Note: the PDK is modified. The flow below ran on IHP SG13G2 with a modified .lib file, in which the cells' delays, pin capacitances and power were randomly rescaled. The results are therefore not those of the original IHP SG13G2. The other PDK files (.lef, .gds, wire RC) are unchanged.

<file path="config.mk">
export PLATFORM = ihp-sg13g2
export DESIGN_NAME = switch_debouncer_flat
export DESIGN_NICKNAME = d
export VERILOG_FILES = /design/src/rtl/switch_debouncer_if.sv /design/src/rtl/switch_debouncer.sv /design/src/flat_wrapper.sv
export SDC_FILE = /design/constraint.sdc
export NUM_CORES = 1
export LEC_CHECK = 0
export BUFFER_PORTS_ARGS = -buffer_cell sg13g2_buf_2
export CAP_MARGIN = 20
export CORE_MARGIN = 22
export CORE_UTILIZATION = 50
export CTS_CLUSTER_SIZE = 4
export DETAILED_ROUTE_END_ITERATION = 12
export GPL_ROUTABILITY_DRIVEN = 0
export LIB_FILES = /design/modified/sg13g2_stdcell_typ_1p20V_25C.lib
export PLACE_DENSITY = 0.83
export SYNTH_ARGS = -nofsm -noshare
export SYNTH_HDL_FRONTEND = slang
export SYNTH_SLANG_ARGS = --single-unit
</file>
<file path="constraint.sdc">
create_clock -name CLK -period 1.33 [get_ports CLK]
set_clock_uncertainty 0.1 [all_clocks]
set_input_delay 0.266 -clock CLK [delete_from_list [all_inputs] [get_ports CLK]]
set_output_delay 0.266 -clock CLK [all_outputs]
set_load 0.01 [all_outputs]
</file>
<file path="src/rtl/switch_debouncer_if.sv">
// Switch-side bundle for switch_debouncer: raw levels in; debounced levels and edge pulses out.
// The debouncer takes the slave view; whoever drives the raw switches takes the master view.
interface switch_debouncer_if #(
  parameter int WIDTH = 3
);
  logic [WIDTH-1:0] I;
  logic [WIDTH-1:0] O;
  logic [WIDTH-1:0] RISE;
  logic [WIDTH-1:0] FALL;

  modport master (output I, input O, input RISE, input FALL);
  modport slave  (input I, output O, output RISE, output FALL);
endinterface

</file>
<file path="src/rtl/switch_debouncer.sv">
// Per-bit switch debouncer: two-flop synchroniser, then a stability counter that accepts a new
// level only after it has been seen for STABLE_CYCLES consecutive clocks, with one-cycle edge pulses.
module switch_debouncer #(
  parameter int WIDTH         = 3,
  parameter int STABLE_CYCLES = 50000,
  parameter int COUNT_WIDTH   = 16
) (
  input  logic              CLK,
  input  logic              RESET,
  switch_debouncer_if.slave sw
);

  localparam logic [COUNT_WIDTH-1:0] LAST_CNT = COUNT_WIDTH'(STABLE_CYCLES - 1);

  if (STABLE_CYCLES < 1 || (64'd1 << COUNT_WIDTH) <= 64'(STABLE_CYCLES - 1)) begin : g_bad_params
    $error("switch_debouncer: STABLE_CYCLES must be >= 1 and fit in COUNT_WIDTH bits");
  end

  logic [WIDTH-1:0] sync1_q;
  logic [WIDTH-1:0] sync2_q;

  always_ff @(posedge CLK or posedge RESET) begin
    if (RESET) begin
      sync1_q <= '0;
      sync2_q <= '0;
    end else begin
      sync1_q <= sw.I;
      sync2_q <= sync1_q;
    end
  end

  for (genvar gi = 0; gi < WIDTH; gi++) begin : g_bit
    logic [COUNT_WIDTH-1:0] cnt_q, cnt_d;
    logic                   o_q, o_d;
    logic                   rise_q, rise_d;
    logic                   fall_q, fall_d;

    // Any cycle that agrees with the current output restarts qualification from zero.
    always_comb begin
      cnt_d  = cnt_q;
      o_d    = o_q;
      rise_d = 1'b0;
      fall_d = 1'b0;
      if (sync2_q[gi] == o_q) begin
        cnt_d = '0;
      end else if (cnt_q != LAST_CNT) begin
        cnt_d = cnt_q + COUNT_WIDTH'(1);
      end else begin
        o_d    = sync2_q[gi];
        cnt_d  = '0;
        rise_d = sync2_q[gi];
        fall_d = ~sync2_q[gi];
      end
    end

    always_ff @(posedge CLK or posedge RESET) begin
      if (RESET) begin
        cnt_q  <= '0;
        o_q    <= 1'b0;
        rise_q <= 1'b0;
        fall_q <= 1'b0;
      end else begin
        cnt_q  <= cnt_d;
        o_q    <= o_d;
        rise_q <= rise_d;
        fall_q <= fall_d;
      end
    end

    assign sw.O[gi]    = o_q;
    assign sw.RISE[gi] = rise_q;
    assign sw.FALL[gi] = fall_q;
  end

endmodule

</file>
<file path="src/flat_wrapper.sv">
// flat-port wrapper written by rule: the top's interface ports become plain ports
module switch_debouncer_flat 
#(
  parameter int WIDTH         = 3,
  parameter int STABLE_CYCLES = 50000,
  parameter int COUNT_WIDTH   = 16
)
  (CLK, RESET, sw_I, sw_O, sw_RISE, sw_FALL);
  switch_debouncer_if #(.WIDTH(WIDTH)) sw_i ();
  input  logic CLK;
  input  logic RESET;
  input wire logic [$bits(sw_i.I)-1:0] sw_I;
  output wire logic [$bits(sw_i.O)-1:0] sw_O;
  output wire logic [$bits(sw_i.RISE)-1:0] sw_RISE;
  output wire logic [$bits(sw_i.FALL)-1:0] sw_FALL;
  assign sw_i.I = sw_I;
  assign sw_O = sw_i.O;
  assign sw_RISE = sw_i.RISE;
  assign sw_FALL = sw_i.FALL;
  switch_debouncer #(.WIDTH(WIDTH), .STABLE_CYCLES(STABLE_CYCLES), .COUNT_WIDTH(COUNT_WIDTH)) u_core (.CLK(CLK), .RESET(RESET), .sw(sw_i));
endmodule
</file>
<file path="ihp-sg13g2_excerpts/config.mk">
# Excerpt of ihp-sg13g2/config.mk
# A value set with ?= is a default, which the design's own settings replace.
export DONT_USE_CELLS += \
sg13g2_lgcp_1 \
sg13g2_sighold \
sg13g2_slgcp_1 \
sg13g2_dfrbp_2
export IO_PLACER_V ?= Metal2
export IO_PLACER_H ?= Metal3
export CORE_MARGIN ?= 17.5
export PLACE_DENSITY ?= 0.65
export MIN_ROUTING_LAYER    ?= Metal2
export MAX_ROUTING_LAYER    ?= Metal5
</file>
<file path="ihp-sg13g2_excerpts/tech.lef">
# Excerpt of ihp-sg13g2/lef/sg13g2_tech.lef
LAYER Metal2
  TYPE ROUTING ;
  DIRECTION VERTICAL ;
  PITCH 0.48 ;
  WIDTH 0.20 ;
END Metal2
LAYER Metal3
  TYPE ROUTING ;
  DIRECTION HORIZONTAL ;
  PITCH 0.42 ;
  WIDTH 0.20 ;
END Metal3
LAYER Metal4
  TYPE ROUTING ;
  DIRECTION VERTICAL ;
  PITCH 0.48 ;
  WIDTH 0.20 ;
END Metal4
LAYER Metal5
  TYPE ROUTING ;
  DIRECTION HORIZONTAL ;
  PITCH 0.42 ;
  WIDTH 0.20 ;
END Metal5
# Excerpt of ihp-sg13g2/lef/sg13g2_stdcell.lef
SITE CoreSite
  CLASS CORE ;
  SIZE 0.48 BY 3.78 ;
END CoreSite
</file>
<file path="ihp-sg13g2_excerpts/setRC.tcl">
# Excerpt of ihp-sg13g2/setRC.tcl
# Resistance in kohm and capacitance in pF, per um of wire. Final timing uses extracted values instead.
set_layer_rc -layer Metal2 -resistance 2.53519E-03 -capacitance 1.69121E-04
set_layer_rc -layer Metal3 -resistance 1.54329E-03 -capacitance 1.82832E-04
set_layer_rc -layer Metal4 -resistance 6.31424E-04 -capacitance 1.66454E-04
set_layer_rc -layer Metal5 -resistance 6.84051E-04 -capacitance 8.57431E-05
set_wire_rc -signal -resistance 2.07259E-03 -capacitance 1.73072E-04
set_wire_rc -clock -resistance 2.48603E-03 -capacitance 1.44812E-04
</file>
<file path="ihp-sg13g2_excerpts/modified/cells.lib">
/* modified .lib: these are not the original PDK's values */
/* An excerpt, not the whole library; the values are the modified ones that the flow read. Cells:
   for some kinds of gate, the type with the most instances after synthesis of the first run. It
   also covers part of the worst setup path after layout of the first run. Delay tables are given
   for some arcs of that path, cut to the rows and columns near its slews and loads. Of an arc's
   conditions, only those that set its delay on the path are kept. Further tables are examples, with
   their first few index points only. Other cells, attributes and tables are omitted. */
/* /design/modified/sg13g2_stdcell_typ_1p20V_25C.lib (modified) */
library (sg13g2_stdcell_typ_1p20V_25C) {
  delay_model : table_lookup;
  capacitive_load_unit (1,pf);
  leakage_power_unit : "1pW";
  time_unit : "1ns";
  voltage_unit : "1V";
  nom_voltage : 1.2;
  power_lut_template (POWER_7x7ds1) {
    variable_1 : input_transition_time;
    variable_2 : total_output_net_capacitance;
  }
  lu_table_template (TIMING_DELAY_7x7ds1) {
    variable_1 : input_net_transition;
    variable_2 : total_output_net_capacitance;
  }
  power_lut_template (passive_POWER_7x1ds1) {
    variable_1 : input_transition_time;
  }
  cell (sg13g2_a21o_1) {
    area : 12.7008;
    cell_leakage_power : 193.121;
    pin (X) {
      direction : "output";
      function : "((A1*A2)+B1)";
      max_capacitance : 0.3;
      timing () {
        related_pin : "A1";
        timing_sense : positive_unate;
        timing_type : combinational;
        cell_rise (TIMING_DELAY_7x7ds1) {
          index_1 ("0.0186, 0.0966");
          index_2 ("0.001, 0.0234, 0.039");
          values ( \
            "0.0710765, 0.133285, 0.172016", \
            "0.102646, 0.164964, 0.203677" \
          );
        }
      }
    }
    pin (A1) {
      direction : "input";
      capacitance : 0.00293499;
      rise_capacitance : 0.00292678;
      fall_capacitance : 0.00294321;
    }
    pin (A2) {
      direction : "input";
      capacitance : 0.00303193;
      rise_capacitance : 0.0030795;
      fall_capacitance : 0.00298434;
    }
    pin (B1) {
      direction : "input";
      capacitance : 0.00284216;
      rise_capacitance : 0.00291164;
      fall_capacitance : 0.00277269;
    }
  }
  cell (sg13g2_and4_1) {
    area : 14.5152;
    cell_leakage_power : 290.146;
    pin (X) {
      direction : "output";
      function : "(A*B*C*D)";
      max_capacitance : 0.3;
      timing () {
        related_pin : "A";
        timing_sense : positive_unate;
        timing_type : combinational;
        cell_rise (TIMING_DELAY_7x7ds1) {
          index_1 ("0.0186, 0.0966, 0.174");
          index_2 ("0.001, 0.0234, 0.039");
          values ( \
            "0.127437, 0.220248, 0.271284", \
            "0.161123, 0.254703, 0.305648", \
            "0.188636, 0.283242, 0.334527" \
          );
        }
      }
    }
    pin (A) {
      direction : "input";
      capacitance : 0.00236977;
      rise_capacitance : 0.0023564;
      fall_capacitance : 0.00238314;
    }
    pin (B) {
      direction : "input";
      capacitance : 0.00249579;
      rise_capacitance : 0.00253026;
      fall_capacitance : 0.00246131;
    }
    pin (C) {
      direction : "input";
      capacitance : 0.00249119;
      rise_capacitance : 0.00253497;
      fall_capacitance : 0.00244741;
    }
    pin (D) {
      direction : "input";
      capacitance : 0.00249915;
      rise_capacitance : 0.00255237;
      fall_capacitance : 0.00244592;
    }
  }
  cell (sg13g2_buf_1) {
    area : 7.2576;
    cell_leakage_power : 262.554;
    pin (X) {
      direction : "output";
      function : "A";
      max_capacitance : 0.3;
    }
    pin (A) {
      direction : "input";
      capacitance : 0.00244446;
      rise_capacitance : 0.00247615;
      fall_capacitance : 0.00241277;
    }
  }
  cell (sg13g2_buf_2) {
    area : 9.072;
    pin (X) {
      direction : "output";
      function : "A";
      max_capacitance : 0.6;
      timing () {
        related_pin : "A";
        timing_sense : positive_unate;
        timing_type : combinational;
        cell_fall (TIMING_DELAY_7x7ds1) {
          index_1 ("0.174, 0.3294, 0.6408");
          index_2 ("0.001, 0.0468, 0.078");
          values ( \
            "0.124817, 0.191484, 0.227921", \
            "0.159479, 0.231047, 0.267424", \
            "0.20638, 0.286911, 0.324293" \
          );
        }
      }
    }
    pin (A) {
      direction : "input";
      capacitance : 0.0028288;
      rise_capacitance : 0.00287604;
      fall_capacitance : 0.00278156;
    }
  }
  cell (sg13g2_dfrbpq_1) {
    area : 48.9888;
    cell_leakage_power : 1046.56;
    pin (Q) {
      direction : "output";
      function : "IQ";
      max_capacitance : 0.3;
      timing () {
        related_pin : "CLK";
        timing_sense : non_unate;
        timing_type : rising_edge;
        cell_rise (TIMING_DELAY_7x7ds1) {
          index_1 ("0.0186, 0.0966");
          index_2 ("0.001, 0.0234");
          values ( \
            "0.137555, 0.194969", \
            "0.170617, 0.228538" \
          );
        }
      }
    }
    pin (CLK) {
      direction : "input";
      capacitance : 0.00202187;
      rise_capacitance : 0.00216763;
      fall_capacitance : 0.00185181;
      internal_power () {
        rise_power (passive_POWER_7x1ds1) {
          index_1 ("0.0186, 0.0966");
          values ( \
            "0.0100526, 0.00970106" \
          );
        }
      }
    }
    pin (D) {
      direction : "input";
      capacitance : 0.00103632;
      rise_capacitance : 0.00102896;
      fall_capacitance : 0.0010437;
    }
    pin (RESET_B) {
      direction : "input";
      capacitance : 0.00371326;
      rise_capacitance : 0.00372051;
      fall_capacitance : 0.00370722;
    }
    ff (IQ,IQN) {
      clear : "RESET_B'";
      clocked_on : "CLK";
      next_state : "D";
    }
  }
  cell (sg13g2_inv_1) {
    area : 5.4432;
    cell_leakage_power : 93.8748;
    pin (Y) {
      direction : "output";
      function : "!(A)";
      max_capacitance : 0.3;
      timing () {
        related_pin : "A";
        timing_sense : negative_unate;
        timing_type : combinational;
        cell_rise (TIMING_DELAY_7x7ds1) {
          index_1 ("0.0186, 0.0966");
          index_2 ("0.001, 0.0234");
          values ( \
            "0.0189195, 0.0781051", \
            "0.0366467, 0.117189" \
          );
        }
      }
    }
    pin (A) {
      direction : "input";
      capacitance : 0.00206456;
      rise_capacitance : 0.00210182;
      fall_capacitance : 0.00202731;
    }
  }
  cell (sg13g2_mux2_1) {
    area : 18.144;
    cell_leakage_power : 285.753;
    pin (X) {
      direction : "output";
      function : "(!S*A0)+(S*A1)";
      max_capacitance : 0.3;
      timing () {
        related_pin : "A0";
        timing_sense : positive_unate;
        timing_type : combinational;
        cell_rise (TIMING_DELAY_7x7ds1) {
          index_1 ("0.0186, 0.0966");
          index_2 ("0.001, 0.0234, 0.039");
          values ( \
            "0.12442, 0.235637, 0.305544", \
            "0.180349, 0.29209, 0.362149" \
          );
        }
      }
    }
    pin (A0) {
      direction : "input";
      capacitance : 0.00297519;
      rise_capacitance : 0.00302062;
      fall_capacitance : 0.00292975;
    }
    pin (A1) {
      direction : "input";
      capacitance : 0.00308653;
      rise_capacitance : 0.00313178;
      fall_capacitance : 0.00304128;
    }
    pin (S) {
      direction : "input";
      capacitance : 0.00540383;
      rise_capacitance : 0.00545335;
      fall_capacitance : 0.00535431;
    }
  }
  cell (sg13g2_nand2_1) {
    area : 7.2576;
    cell_leakage_power : 145.43;
    pin (Y) {
      direction : "output";
      function : "!(A*B)";
      max_capacitance : 0.3;
    }
    pin (A) {
      direction : "input";
      capacitance : 0.00207787;
      rise_capacitance : 0.0021079;
      fall_capacitance : 0.00204784;
    }
    pin (B) {
      direction : "input";
      capacitance : 0.00214425;
      rise_capacitance : 0.00222914;
      fall_capacitance : 0.00205934;
    }
  }
  cell (sg13g2_nand4_1) {
    area : 10.8864;
    pin (Y) {
      direction : "output";
      function : "!(A*B*C*D)";
      max_capacitance : 0.3;
      timing () {
        related_pin : "D";
        timing_sense : negative_unate;
        timing_type : combinational;
        cell_fall (TIMING_DELAY_7x7ds1) {
          index_1 ("0.0186, 0.0966, 0.174");
          index_2 ("0.001, 0.0234, 0.039");
          values ( \
            "0.0978884, 0.30785, 0.452458", \
            "0.128377, 0.342182, 0.487216", \
            "0.14927, 0.369854, 0.515523" \
          );
        }
      }
    }
    pin (A) {
      direction : "input";
      capacitance : 0.00206714;
      rise_capacitance : 0.00208978;
      fall_capacitance : 0.0020445;
    }
    pin (B) {
      direction : "input";
      capacitance : 0.00216744;
      rise_capacitance : 0.00223703;
      fall_capacitance : 0.00209786;
    }
    pin (C) {
      direction : "input";
      capacitance : 0.00218093;
      rise_capacitance : 0.00225966;
      fall_capacitance : 0.0021022;
    }
    pin (D) {
      direction : "input";
      capacitance : 0.00215952;
      rise_capacitance : 0.00224731;
      fall_capacitance : 0.00207174;
    }
  }
  cell (sg13g2_nor2_1) {
    area : 7.2576;
    cell_leakage_power : 175.798;
    pin (Y) {
      direction : "output";
      function : "!(A+B)";
      max_capacitance : 0.3;
      timing () {
        related_pin : "B";
        timing_sense : negative_unate;
        timing_type : combinational;
        cell_fall (TIMING_DELAY_7x7ds1) {
          index_1 ("0.0966, 0.174");
          index_2 ("0.001, 0.0234, 0.039");
          values ( \
            "0.0634989, 0.176078, 0.231071", \
            "0.0801791, 0.226611, 0.291336" \
          );
        }
      }
      internal_power () {
        related_pin : "B";
        rise_power (POWER_7x7ds1) {
          index_1 ("0.0186, 0.0966");
          index_2 ("0.001, 0.0234");
          values ( \
            "0.00178203, 0.00211535", \
            "0.00171549, 0.00191327" \
          );
        }
      }
    }
    pin (A) {
      direction : "input";
      capacitance : 0.00279743;
      rise_capacitance : 0.00277121;
      fall_capacitance : 0.00282365;
    }
    pin (B) {
      direction : "input";
      capacitance : 0.00268554;
      rise_capacitance : 0.00275335;
      fall_capacitance : 0.00261771;
    }
  }
  cell (sg13g2_o21ai_1) {
    area : 9.072;
    cell_leakage_power : 181.095;
    pin (Y) {
      direction : "output";
      function : "!((A1+A2)*B1)";
      max_capacitance : 0.3;
      timing () {
        related_pin : "A1";
        timing_sense : negative_unate;
        timing_type : combinational;
        cell_rise (TIMING_DELAY_7x7ds1) {
          index_1 ("0.0186, 0.0966");
          index_2 ("0.001, 0.0234, 0.039");
          values ( \
            "0.0989254, 0.330968, 0.489856", \
            "0.141115, 0.378927, 0.538235" \
          );
        }
      }
    }
    pin (A1) {
      direction : "input";
      capacitance : 0.00310183;
      rise_capacitance : 0.00318705;
      fall_capacitance : 0.00301661;
    }
    pin (A2) {
      direction : "input";
      capacitance : 0.00307335;
      rise_capacitance : 0.00324534;
      fall_capacitance : 0.00290137;
    }
    pin (B1) {
      direction : "input";
      capacitance : 0.00295286;
      rise_capacitance : 0.00303565;
      fall_capacitance : 0.00287007;
    }
  }
  cell (sg13g2_or2_1) {
    area : 9.072;
    cell_leakage_power : 249.322;
    pin (X) {
      direction : "output";
      function : "(A+B)";
      max_capacitance : 0.3;
      timing () {
        related_pin : "A";
        timing_sense : positive_unate;
        timing_type : combinational;
        cell_rise (TIMING_DELAY_7x7ds1) {
          index_1 ("0.0186, 0.0966, 0.174");
          index_2 ("0.001, 0.0234");
          values ( \
            "0.0766587, 0.166384", \
            "0.127201, 0.217638", \
            "0.159796, 0.251415" \
          );
        }
      }
    }
    pin (A) {
      direction : "input";
      capacitance : 0.00237;
      rise_capacitance : 0.00236093;
      fall_capacitance : 0.00237906;
    }
    pin (B) {
      direction : "input";
      capacitance : 0.00220524;
      rise_capacitance : 0.002255;
      fall_capacitance : 0.00215546;
    }
  }
  cell (sg13g2_xnor2_1) {
    area : 14.5152;
    cell_leakage_power : 389.534;
    pin (Y) {
      direction : "output";
      function : "!(A^B)";
      max_capacitance : 0.3;
      timing () {
        related_pin : "B";
        timing_sense : positive_unate;
        timing_type : combinational;
        when : "A";
        cell_rise (TIMING_DELAY_7x7ds1) {
          index_1 ("0.174, 0.3294");
          index_2 ("0.001, 0.0234, 0.039");
          values ( \
            "0.19712, 0.309264, 0.379594", \
            "0.245969, 0.362159, 0.43215" \
          );
        }
      }
      internal_power () {
        related_pin : "B";
        rise_power (POWER_7x7ds1) {
          index_1 ("0.0186, 0.0966");
          index_2 ("0.001, 0.0234");
          values ( \
            "0.00501144, 0.00499061", \
            "0.00479901, 0.00489833" \
          );
        }
      }
    }
    pin (A) {
      direction : "input";
      capacitance : 0.00404769;
      rise_capacitance : 0.00407159;
      fall_capacitance : 0.00402379;
    }
    pin (B) {
      direction : "input";
      capacitance : 0.00366358;
      rise_capacitance : 0.00367892;
      fall_capacitance : 0.00364825;
    }
  }
}
</file>
# results with the modified .lib
; ---- After elaboration in Yosys (flattened, before gate mapping)
; Index checks and enable logic that the tools add are counted.
[word_totals]
reg_bits = 63
romBits = 0
latchBits = 0
mem_count = 0
out_inout_bits = 9
elab_cells = 53
ramBits = 0
[op_classes]
multipliers = 0
n_shift = 0
n_reduce_logical = 3
magnitude_cmp = 0
eq_ne = 6
add_sub_neg = 3
bitwise = 9
div_mod_pow = 0
mux = 18
[ops]
columns = op, count
row1 = $mux W16, 6
row2 = $add A16 B1 Y16 const B, 3
row3 = $ne A16 B16 Y1 const B, 3
row4 = $mux W1, 12
row5 = $not A1 Y1, 9
row6 = $reduce_and A2 Y1, 3
row7 = $eq A1 B1 Y1, 3

; ---- Depth between registers and ports, before layout
; Gate-level depths: netlist of the first run.
[logic_depth]
word_depth = 3
depth_mapped = 6
depth_no_buf = 4

; ---- Worst setup path after synthesis of the first run
; OpenSTA, ideal clock, no wires.
[synth_timing]
path_kind = reg2reg
startpoint = register u_core.g_bit[0].cnt_q[0]
endpoint = register u_core.g_bit[0].cnt_q[13]
stages_incl_launch_ff = 6
n_path_buf = 1
setup_slack_ns = 0.087
period_less_slack_ns = 1.243
arrival_time_ns = 1.031
cell_sequence = dfrbpq_1 -> nand4_1 -> buf_4 -> nor4_1 -> xnor2_1 -> nor2_1
[synth_via]
elab_chain_cells = 3
elab_cells_between_ends = 4
classes_between = add/sub: 1 / eq/ne: 1 / mux: 2
[synth_lines]
columns = item, line
row1 = from (decl), switch_debouncer.sv:33  ; logic [COUNT_WIDTH-1:0] cnt_q, cnt_d;
row2 = from (signal assigned), switch_debouncer.sv:63  ; cnt_q <= cnt_d;
row3 = $add A16 B1 Y16 or $ne A16 B16 Y1 (tied branches), "switch_debouncer.sv:47, switch_debouncer.sv:46"
row4 = $mux W16 (*), switch_debouncer.sv:46  ; end else if (cnt_q != LAST_CNT) begin
row5 = $mux W16 (*), switch_debouncer.sv:44  ; if (sync2_q[gi] == o_q) begin
row6 = net u_core.g_bit[0].cnt_d[13], switch_debouncer.sv:33
; The timed path passes the listed nets; every way through them passes the cells marked *.
; A chain may end at the register's enable or synchronous reset.

; ---- Final worst setup path of the first run
[layout_timing]
startpoint = register u_core.g_bit[1].cnt_q[1]
endpoint = register u_core.g_bit[1].cnt_q[11]
[layout_via]
elab_chain_cells = 3
elab_cells_between_ends = 4
classes_between = add/sub: 1 / eq/ne: 1 / mux: 2
[layout_lines]
columns = item, line
row1 = from (decl), switch_debouncer.sv:33
row2 = from (signal assigned), switch_debouncer.sv:63
row3 = $add A16 B1 Y16 or $ne A16 B16 Y1 (tied branches), "switch_debouncer.sv:47, switch_debouncer.sv:46"
row4 = $mux W16 (*), switch_debouncer.sv:46
row5 = $mux W16 (*), switch_debouncer.sv:44
row6 = net u_core.g_bit[1].cnt_d[11], switch_debouncer.sv:33
; Marked as above.

; ---- Cells and area after synthesis of the first run, for the excerpt's cell types
[synth_cell_usage]
columns = cell, count, area_um2
row1 = dfrbpq_1, 63, 3086.3
row2 = nor2_1, 53, 384.7
row3 = xnor2_1, 39, 566.1
row4 = inv_1, 17, 92.5
row5 = nand2_1, 15, 108.9
row6 = nand4_1, 12, 130.6
row7 = buf_1, 12, 87.1
row8 = or2_1, 7, 63.5
row9 = mux2_1, 3, 54.4
row10 = a21o_1, 3, 38.1
row11 = and4_1, 1, 14.5
row12 = o21ai_1, 1, 9.1
row13 = types not in the excerpt (12), 64, 716.7
row14 = all cells, 290, 5352.5

; ---- Worst setup path after layout of the first run, arc by arc
; With extracted wires. A load is pins plus wire; the timer also models wire resistance, so a delay can differ from the table's value at that load.
[layout_launch]
path_kind = reg2reg
launch_clock_arrival_ns = 0.3430
[layout_arcs]
columns = cell, arc, edges, wire_delay_in_ns, in_slew_ns, load_cap_pF, cell_delay_ns, out_arrival_ns
row1 = dfrbpq_1, CLK -> Q, rise -> rise, 0.0000, 0.0310, 0.0094, 0.1642, 0.5072
row2 = nand4_1, D -> Y, rise -> fall, 0.0001, 0.0419, 0.0119, 0.2094, 0.7167
row3 = buf_2, A -> X, fall -> fall, 0.0001, 0.1891, 0.0432, 0.1895, 0.9062
row4 = nor4_2, B -> Y, fall -> rise, 0.0008, 0.0844, 0.0066, 0.2379, 1.1449
row5 = xnor2_1, B -> Y, rise -> rise, 0.0001, 0.1834, 0.0052, 0.2213, 1.3663
row6 = nor2_1, B -> Y, rise -> fall, 0.0001, 0.1569, 0.0024, 0.0854, 1.4517
[layout_path_end]
arrival_time_ns = 1.4518
required_ns = 1.4656
setup_slack_ns = 0.0139

# results with the modified .lib
==> results of run 1 <==
[worst max-delay path by stage]
| stage | from | to | slack [ps] | cells past startpoint |
|---|---|---|---|---|
| after floorplan | RESET | u_core.g_bit[0].cnt_q[0] | 60 | 1 |
| after global placement | u_core.g_bit[0].cnt_q[8] | u_core.g_bit[0].cnt_q[14] | 20 | 4 |
| after detailed placement | u_core.g_bit[0].cnt_q[9] | u_core.g_bit[0].cnt_q[12] | -20 | 4 |
| after CTS | u_core.g_bit[0].cnt_q[9] | u_core.g_bit[0].cnt_q[13] | -7 | 4 |
| after global routing | u_core.g_bit[1].cnt_q[1] | u_core.g_bit[1].cnt_q[14] | -50 | 5 |
| final | u_core.g_bit[1].cnt_q[1] | u_core.g_bit[1].cnt_q[11] | 10 | 5 |
[stage by stage]
step,power [mW],worst slack (ps),hold WS [ps],instance area [um2],setup TNS [ps]
3_5_place_dp,2.46,-19.2,60.5,5550,-19.2
2_1_floorplan,2.43,60.2,59.9,5350,0
6_report,3.58,13.9,67.8,6270,0
5_1_grt,3.69,-53.3,68.0,6270,-373
4_1_cts,3.60,-7.04,68.0,6040,-11.8
3_3_place_gp,2.45,19.2,60.9,5550,0
[cell type report]
| cell class | instances | share of cell area (%) |
|---|---|---|
| clock inverters | 1 | 0.0868 |
| repair buffers | 55 | 7.81 |
| flip-flops and latches | 63 | 49.3 |
| multi-input cells | 194 | 35.0 |
| inverters | 17 | 1.47 |
| clock buffers | 17 | 6.25 |
[synthesized netlist by cell type, drive strengths merged]
| cell type | instances |
|---|---|
| dfrbpq | 63 |
| or3 | 1 |
| inv | 17 |
| and4 | 1 |
| nand2 | 16 |
| nor2 | 53 |
| buf | 16 |
| nand3 | 10 |
| nor4 | 17 |
| mux2 | 3 |
| a21o | 3 |
| a21oi | 1 |
| or2 | 8 |
| nand4 | 12 |
| xor2 | 8 |
| nor2b | 1 |
| o21ai | 1 |
| nand2b | 3 |
| xnor2 | 39 |
| nor3 | 17 |
[flip-flops by register name, summed over array words and instances (netlist names)]
name	cells
u_core.g_bit.cnt_q	48
u_core.g_bit.fall_q	3
u_core.g_bit.o_q	3
u_core.g_bit.rise_q	3
u_core.sync1_q	3
u_core.sync2_q	3
[worst max-delay path, cell delays in order (launching register included)]
cell and delay (ps):
dfrbpq_1 160, nand4_1 210, buf_2 190, nor4_2 240, xnor2_1 220, nor2_1 90
[kinds of logic after synthesis]
| logic type | after synthesis |
|---|---|
| compound gates | 5 |
| mux | 3 |
| flops | 63 |
| xor+xnor | 47 |
| simple gates | 139 |
| buf+inv | 33 |
[metal layers]
metal   part of all wire [%]  up-vias
Metal3                    38       39
Metal1                     -     1121
Metal2                    58      920
Metal5                  0.27        -
Metal4                   4.0        2
[report_power, final]
group / total, mW / switching (mW) / internal, mW
logic: 0.0700 / 0.0470 / 0.0229
clock network: 1.14 / 0.456 / 0.681
registers: 2.37 / 0.0131 / 2.36
[what timing repair did]
item | 4_1_cts | 5_1_grt
hold buffers | 3 | 0
resized for setup | 4 | 22
pin swaps | 2 | 24
hold endpoints to repair | 3 | 0
setup buffers | 0 | 9
endpoints found under the setup margin | 3 | 29
==> impl_metrics.tcl, run 1 <==
set metrics [dict create \
    nets 353 \
    synth_simple_gate_area_share_pct 23.1 \
    yosys-top-cells-area "dfrbpq_1, xnor2_1, nor2_1" \
    grt.busiest_layer "Metal2" \
    run_status "complete, but fails checks" \
    yosysSeqAreaShare_pct 57.7 \
    hold_path.class "flip-flop to flip-flop" \
    num_io_pins 14 \
    n_antenna_cell 0 \
    vias 2082 \
    drt-vias-per-instance 6.00 \
    grt_use_metal2_pct 12.9 \
    grt_overflow 0 \
    r2r_end "u_core.g_bit[1].cnt_q[11]" \
    yosysTopAreaCellShare_pct 57.7 \
    mostFrequentLayoutCell "dfrbpq_1" \
    vdd_drop_max_mv 4.32 \
    start_util_pct 50.8 \
    multi_input_area_mm2 0.00220 \
    wl_metal2_um 4560 \
    synth_comb_area_leader "simple AND/OR/NAND/NOR gates" \
    drv_fanout 1 \
    synth_top_area_cell "dfrbpq_1" \
    synth_compound_area_share_pct 1.05 \
    rsz0062_at_grt "true" \
    synthDistinctLibCells 24 \
    synthXorXnorAreaFrac_pct 12.7 \
    nWellTaps 0 \
    grt_pass1_wl_um 12000 \
    avgSynthCellArea_um2 18.5 \
    die-area_mm2 0.0217 \
    finalHoldViolations 0 \
    cts-buffers-inserted 17 \
    synthMuxAreaShare_pct 1.02 \
    drv_slew 0 \
    metal4_usage_pct 0.0855 \
    worstMarginPinSlew_ps 358 \
    num_rows 27 \
    ant_nets 0 \
    synth-seq-cells 63 \
    use_metal3_pct 7.33 \
    syn-num-nets 295 \
    clock_path_buffers 2 \
    core-area_mm2 0.0105 \
    chipWidth_um 147 \
    grt_pass1_vias 2071 \
    wl_per_cell_um 22.8 \
    dpl.cell_count 317 \
    cp.arrival_ps 1450 \
    synthCells 290 \
    grt_max_degree 17 \
    route.metal4.wl_um 313 \
    hold_path_depth 0 \
    critPathLaunchType "flip-flop" \
    clk_pin_slew_ps 30 \
    clk_latency_ps 350 \
    rrSetupSlack_ps 10 \
    clock-sinks 63 \
    p_leak_nw 687 \
    min-delay-start "u_core.sync1_q[1]" \
    metal3WireLength_um 3020 \
    htreeDepth 4 \
    violations "fanout limit" \
    cts_tree "done" \
    port_buffers 13 \
    ys_warn_count 1 \
    track_usage_pct 4.91 \
    fillCellCount 500 \
    routed_wl_um 7910 \
    hpwl_um 5500 \
    required_ps 1470 \
    register_area_mm2 0.00310 \
    synthToLayoutAreaGrowth_pct 17.2 \
    die_h_um 147 \
    fin_crit_sh_pct 99.0 \
    cp_max_fo 8 \
    clock.fmax_mhz 760 \
    antenna_found_initial 0 \
    drt_iter0_markers 121 \
    min_period_ps 1320 \
    r2r_start "u_core.g_bit[1].cnt_q[1]" \
    drive_gt1_share_pct 19.9 \
    worst_r2r_path_depth 5 \
    final_util_pct 59.6 \
    setup_viol 0 \
    cts_root_buf "buf_4" \
    final_cells 347 \
    syn_area_mm2 0.00535 \
    crit_type "flip-flop to flip-flop" \
    cap_violations 0 \
    firstDrtPassIters 4 \
    drc 0 \
    powerDensity_mw_per_mm2 571 \
    layout_common_cells "dfrbpq_1, nor2_1, xnor2_1" \
    maxSlewHeadroom_pct 85.7 \
    hold_end "u_core.sync2_q[1]" \
    end_kind "flip-flop" \
]
(Power assumes the default switching activity.)
==> run 2: changes to the inputs <==
CORE_ASPECT_RATIO = 0.7   (was default)
GPL_TIMING_DRIVEN = 0   (was default)
# results with the modified .lib
==> run 2 against run 1 <==
The flow finishes with violations (fanout limit, setup timing). Sequential power is essentially flat. Hold slack about the same. First-iteration DRC count shrank 31%. Register-to-register slack lost 40 ps.
==> impl_metrics.tcl, run 2 (same netlist as run 1, synthesis figures left out) <==
set metrics [dict create \
    drv_slew 0 \
    wl_per_cell_um 24.3 \
    die-area_mm2 0.0219 \
    cp-endpoint "u_core.g_bit[2].cnt_q[11]" \
    maxSlewHeadroom_pct 85.2 \
    total_power_mw 3.60 \
    final_util_pct 64.3 \
    ant_nets 0 \
    end_kind "flip-flop" \
    firstDrtPassIters 4 \
    rsz0062_at_grt "true" \
    routed_wl_um 8860 \
    setup_slack_ps -25.3 \
    grt_pass1_vias 2184 \
    drv_fanout 1 \
    critPathLaunchType "flip-flop" \
    layout_common_cells "dfrbpq_1, nor2_1, xnor2_1" \
    chipWidth_um 168 \
    die_h_um 131 \
    crit_type "flip-flop to flip-flop" \
    cap_violations 0 \
    violations "fanout limit, setup timing" \
    drive_gt1_share_pct 23.4 \
    num_io_pins 14 \
    fin_crit_sh_pct 102 \
    start_util_pct 52.2 \
    drt_iter0_markers 84 \
    dpl.cell_count 319 \
    worstMarginPinSlew_ps 371 \
    vias 2236 \
    top_register "u_core.g_bit.cnt_q" \
    setup_viol 2 \
    multi_input_area_mm2 0.00222 \
    route.metal4.wl_um 269 \
    grt_overflow 0 \
    required_ps 1470 \
    cp_max_fo 8 \
    register_area_mm2 0.00310 \
    clock_path_buffers 2 \
    min_period_ps 1360 \
    crit_start "u_core.g_bit[2].cnt_q[0]" \
    p_leak_nw 618 \
    run_status "complete, but fails checks" \
    metal3WireLength_um 3660 \
    drc 0 \
    n_antenna_cell 0 \
    wl_metal2_um 4890 \
    finalHoldViolations 0 \
    fillCellCount 462 \
    cts-buffers-inserted 17 \
    clk_pin_slew_ps 30 \
    nets 370 \
    vdd_drop_max_mv 6.71 \
    nWellTaps 0 \
    grt_pass1_wl_um 13100 \
    port_buffers 13 \
    r2r_start "u_core.g_bit[2].cnt_q[0]" \
    cp.arrival_ps 1490 \
    htreeDepth 4 \
    core-area_mm2 0.0103 \
    largest_reg_flops 48 \
    hold_path.class "flip-flop to flip-flop" \
    worst_r2r_path_depth 7 \
    antenna_found_initial 0 \
    cts_tree "done" \
    clock-sinks 63 \
    hpwl_um 5390 \
    track_usage_pct 5.18 \
    rrSetupSlack_ps -30 \
    powerDensity_mw_per_mm2 546 \
    tns_ps -38.5 \
    final_cells 364 \
    clock.fmax_mhz 738 \
    cts_root_buf "buf_4" \
    clk_latency_ps 350 \
    mostFrequentLayoutCell "dfrbpq_1" \
    drt-vias-per-instance 6.14 \
    synthToLayoutAreaGrowth_pct 23.2 \
    num_rows 22 \
    grt_max_degree 17 \
    r2r_end "u_core.g_bit[2].cnt_q[11]" \
    pre_cts_slack_ps -248 \
]
==> run 2: metrics by stage <==
stage	hold WS [ps]	cell area, um2
6_report	68.1	6600
3_5_place_dp	60.5	5590
4_1_cts	68.5	6230
5_1_grt	76.6	6600
3_3_place_gp	61.0	5470
2_1_floorplan	59.9	5350
==> run 2: worst max-delay path: stages, from the launching register on <==
cell and delay, ps:
dfrbpq_2 170, nand4_1 130, buf_2 120, buf_8 80
buf_16 80, nor4_2 230, xnor2_1 230, nor2_1 110
==> run 2: power breakdown <==
part | internal, mW | switching [mW]
logic | 0.0251 | 0.0495
registers | 2.36 | 0.0143
clock network | 0.682 | 0.471
==> run 2: area by class of cell <==
type	count	share of cell area, %
Buffer	16	2.37
Multi-Input combinational cell	194	33.7
Clock inverter	1	0.0825
Inverter	17	1.40
Clock buffer	17	5.94
Sequential cell	63	47.0
Timing Repair Buffer	56	9.44
==> run 2: how the worst min path moves through the flow <==
stage	slack, ps	to	startpoint	depth (start not counted)
3_3_place_gp	60	u_core.sync2_q[1]	u_core.sync1_q[1]	0
5_1_grt	80	u_core.sync2_q[1]	u_core.sync1_q[1]	0
3_5_place_dp	60	u_core.sync2_q[1]	u_core.sync1_q[1]	0
6_report	70	u_core.sync2_q[1]	u_core.sync1_q[1]	0
4_1_cts	70	u_core.sync2_q[1]	u_core.sync1_q[1]	0
2_1_floorplan	60	u_core.sync2_q[0]	u_core.sync1_q[0]	0
==> run 2: what timing repair did <==
action,4_1_cts,5_1_grt
setup endpoints to repair,27,33
pin swaps,19,29
resized for setup,19,29
setup buffers,6,18
hold endpoints to repair,3,0
hold buffers,3,0
==> run 2: metal layers <==
metal   GRT usage, %  vias to the layer above  share of wire [%]
Metal5             0                        -               0.41
Metal3          8.56                       60                 41
Metal4        0.0819                        3                3.0
Metal2          12.5                     1021                 55
Metal1             -                     1152                  -
==> run 3: changes to the inputs <==
CTS_BUF_LIST = sg13g2_buf_8   (was default)
GPL_TIMING_DRIVEN = default   (was 0)
# results with the modified .lib
==> run 3 against run 2 <==
The flow still finishes with violations (fanout limit, setup timing). Critical path type unchanged. First-iteration DRC count grew 7.1%. Combinational power shrank 9.5%. Sequential share of layout area grew 2.9 points. Flip-flop and latch count is the same. Largest cell class unchanged. Maximum frequency grew 1.8%.
==> impl_metrics.tcl, run 3 (same netlist as run 1, synthesis figures left out) <==
set metrics [dict create \
    r2r_end "u_core.g_bit[1].cnt_q[12]" \
    worstMarginPinSlew_ps 323 \
    pwr-share-comb_pct 1.9 \
    synthToLayoutAreaGrowth_pct 15.5 \
    drt-vias-per-instance 6.05 \
    seq_power_share_pct 66.0 \
    chipWidth_um 168 \
    p_switching_mw 0.521 \
    drt_iter0_markers 90 \
    drv_slew 0 \
    mostFrequentLayoutCell "dfrbpq_1" \
    htreeDepth 4 \
    core-area_mm2 0.0103 \
    critPathLaunchType "flip-flop" \
    finalHoldViolations 0 \
    total_power_mw 3.60 \
    largest_reg_flops 48 \
    die-area_mm2 0.0219 \
    routed_wl_um 7570 \
    p_leak_nw 654 \
    clk_pin_slew_ps 30 \
    grt_pass1_vias 2105 \
    clockPowerShare_pct 32.2 \
    placed_cell_area_mm2 0.00556 \
    setup_slack_ps -0.944 \
    register_area_mm2 0.00309 \
    fin_crit_sh_pct 100 \
    start_util_pct 52.2 \
    cts_tree "done" \
    cp.arrival_ps 1340 \
    crit_type "flip-flop to flip-flop" \
    multi_input_area_mm2 0.00214 \
    rrSetupSlack_ps -0.9 \
    hold_path.class "flip-flop to flip-flop" \
    die_h_um 131 \
    min_period_ps 1330 \
    num_io_pins 14 \
    cts_root_buf "buf_8" \
    top_register "u_core.g_bit.cnt_q" \
    track_usage_pct 4.88 \
    run_status "complete, but fails checks" \
    crit_start "u_core.g_bit[1].cnt_q[5]" \
    powerDensity_mw_per_mm2 583 \
    antenna_found_initial 0 \
    final_area_mm2 0.00618 \
    grt_pass1_wl_um 12200 \
    internal_power_mw 3.08 \
    grt_overflow 0 \
    cap_violations 0 \
    port_buffers 13 \
    drc 0 \
    required_ps 1340 \
    clk_latency_ps 230 \
    clock-sinks 63 \
    n_antenna_cell 0 \
    num_rows 22 \
    vdd_drop_max_mv 6.43 \
    p_sw_share_pct 14.5 \
    ant_nets 0 \
    setup_viol 1 \
    r2r_start "u_core.g_bit[1].cnt_q[5]" \
    hpwl_um 5240 \
    rsz0062_at_grt "true" \
    nets 346 \
    maxSlewHeadroom_pct 87.1 \
    worst_r2r_path_depth 4 \
    firstDrtPassIters 4 \
    clock_path_buffers 2 \
    drive_gt1_share_pct 18.2 \
    drv_fanout 1 \
    cts-buffers-inserted 17 \
    layout_common_cells "dfrbpq_1, nor2_1, xnor2_1" \
    violations "fanout limit, setup timing" \
    wl_per_cell_um 22.3 \
    vias 2057 \
    fillCellCount 501 \
    cp_max_fo 5 \
    grt_max_degree 17 \
    nWellTaps 0 \
    end_kind "flip-flop" \
    clock.fmax_mhz 751 \
    cp-endpoint "u_core.g_bit[1].cnt_q[12]" \
]
run 3: worst max-delay path: stages, from the launching register on:
cell      delay (ps)
dfrbpq_1         190
nand4_1          320
nor3_1           280
xnor2_1          230
nor2_1            90
run 3: timing repair:
item	in CTS	in global routing
gates resized for setup	0	16
setup buffers	0	5
hold endpoints to repair	0	3
hold buffers	0	3
setup endpoints to repair	0	27
run 3: power groups by stage:
stage | Sequential (mW) | Combinational (mW) | Clock, mW
6_report | 2.37 | 0.0675 | 1.16
5_1_grt | 2.38 | 0.0772 | 1.25
4_1_cts | 2.37 | 0.0642 | 1.18
3_5_place_dp | 2.39 | 0.0633 | 0
3_3_place_gp | 2.39 | 0.0616 | 0
2_1_floorplan | 2.39 | 0.0372 | 0
run 3: how the worst min path moves through the flow:
| stage | from | end | slack, ps | cells past startpoint |
|---|---|---|---|---|
| after floorplan | u_core.sync1_q[0] | u_core.sync2_q[0] | 60 | 0 |
| after global placement | u_core.sync1_q[0] | u_core.sync2_q[0] | 60 | 0 |
| after detailed placement | u_core.sync1_q[0] | u_core.sync2_q[0] | 60 | 0 |
| after CTS | sw_I[0] | u_core.sync1_q[0] | 4 | 1 |
| after global routing | u_core.sync1_q[1] | u_core.sync2_q[1] | 70 | 0 |
| final | u_core.sync1_q[0] | u_core.sync2_q[0] | 70 | 0 |
run 3: metal layers:
layer   GRT usage [%]  wire [um]  vias up  part of all wire [%]
Metal1              -          -     1106                     -
Metal2           11.4       4090      923                    54
Metal3           8.39       3350       28                    44
Metal4         0.0819        120        0                   1.6
Metal5              0          0        -                     0
run 3: per-stage QoR:
stage / setup WS (ps) / utilization [%] / hold slack [ps] / instances / TNS (ps)
after global placement: 46.5 / 54.2 / 60.1 / 314 / 0
final: -0.944 / 60.2 / 66.9 / 340 / -0.944
after detailed placement: 15.7 / 54.2 / 60.5 / 314 / 0
after CTS: 4.53 / 58.1 / 4.31 / 332 / 0
after global routing: -64.4 / 60.2 / 73.2 / 340 / -280
after floorplan: 60.2 / - / 59.9 / 290 / 0
run 3: area by class of cell:
class / count / share of cell area (%)
sequential: 63 / 49.9
multi-input combinational: 194 / 34.6
timing repair buffer: 48 / 7.40
clock buffer: 17 / 6.49
inverter: 17 / 1.50
clock inverter: 1 / 0.0881
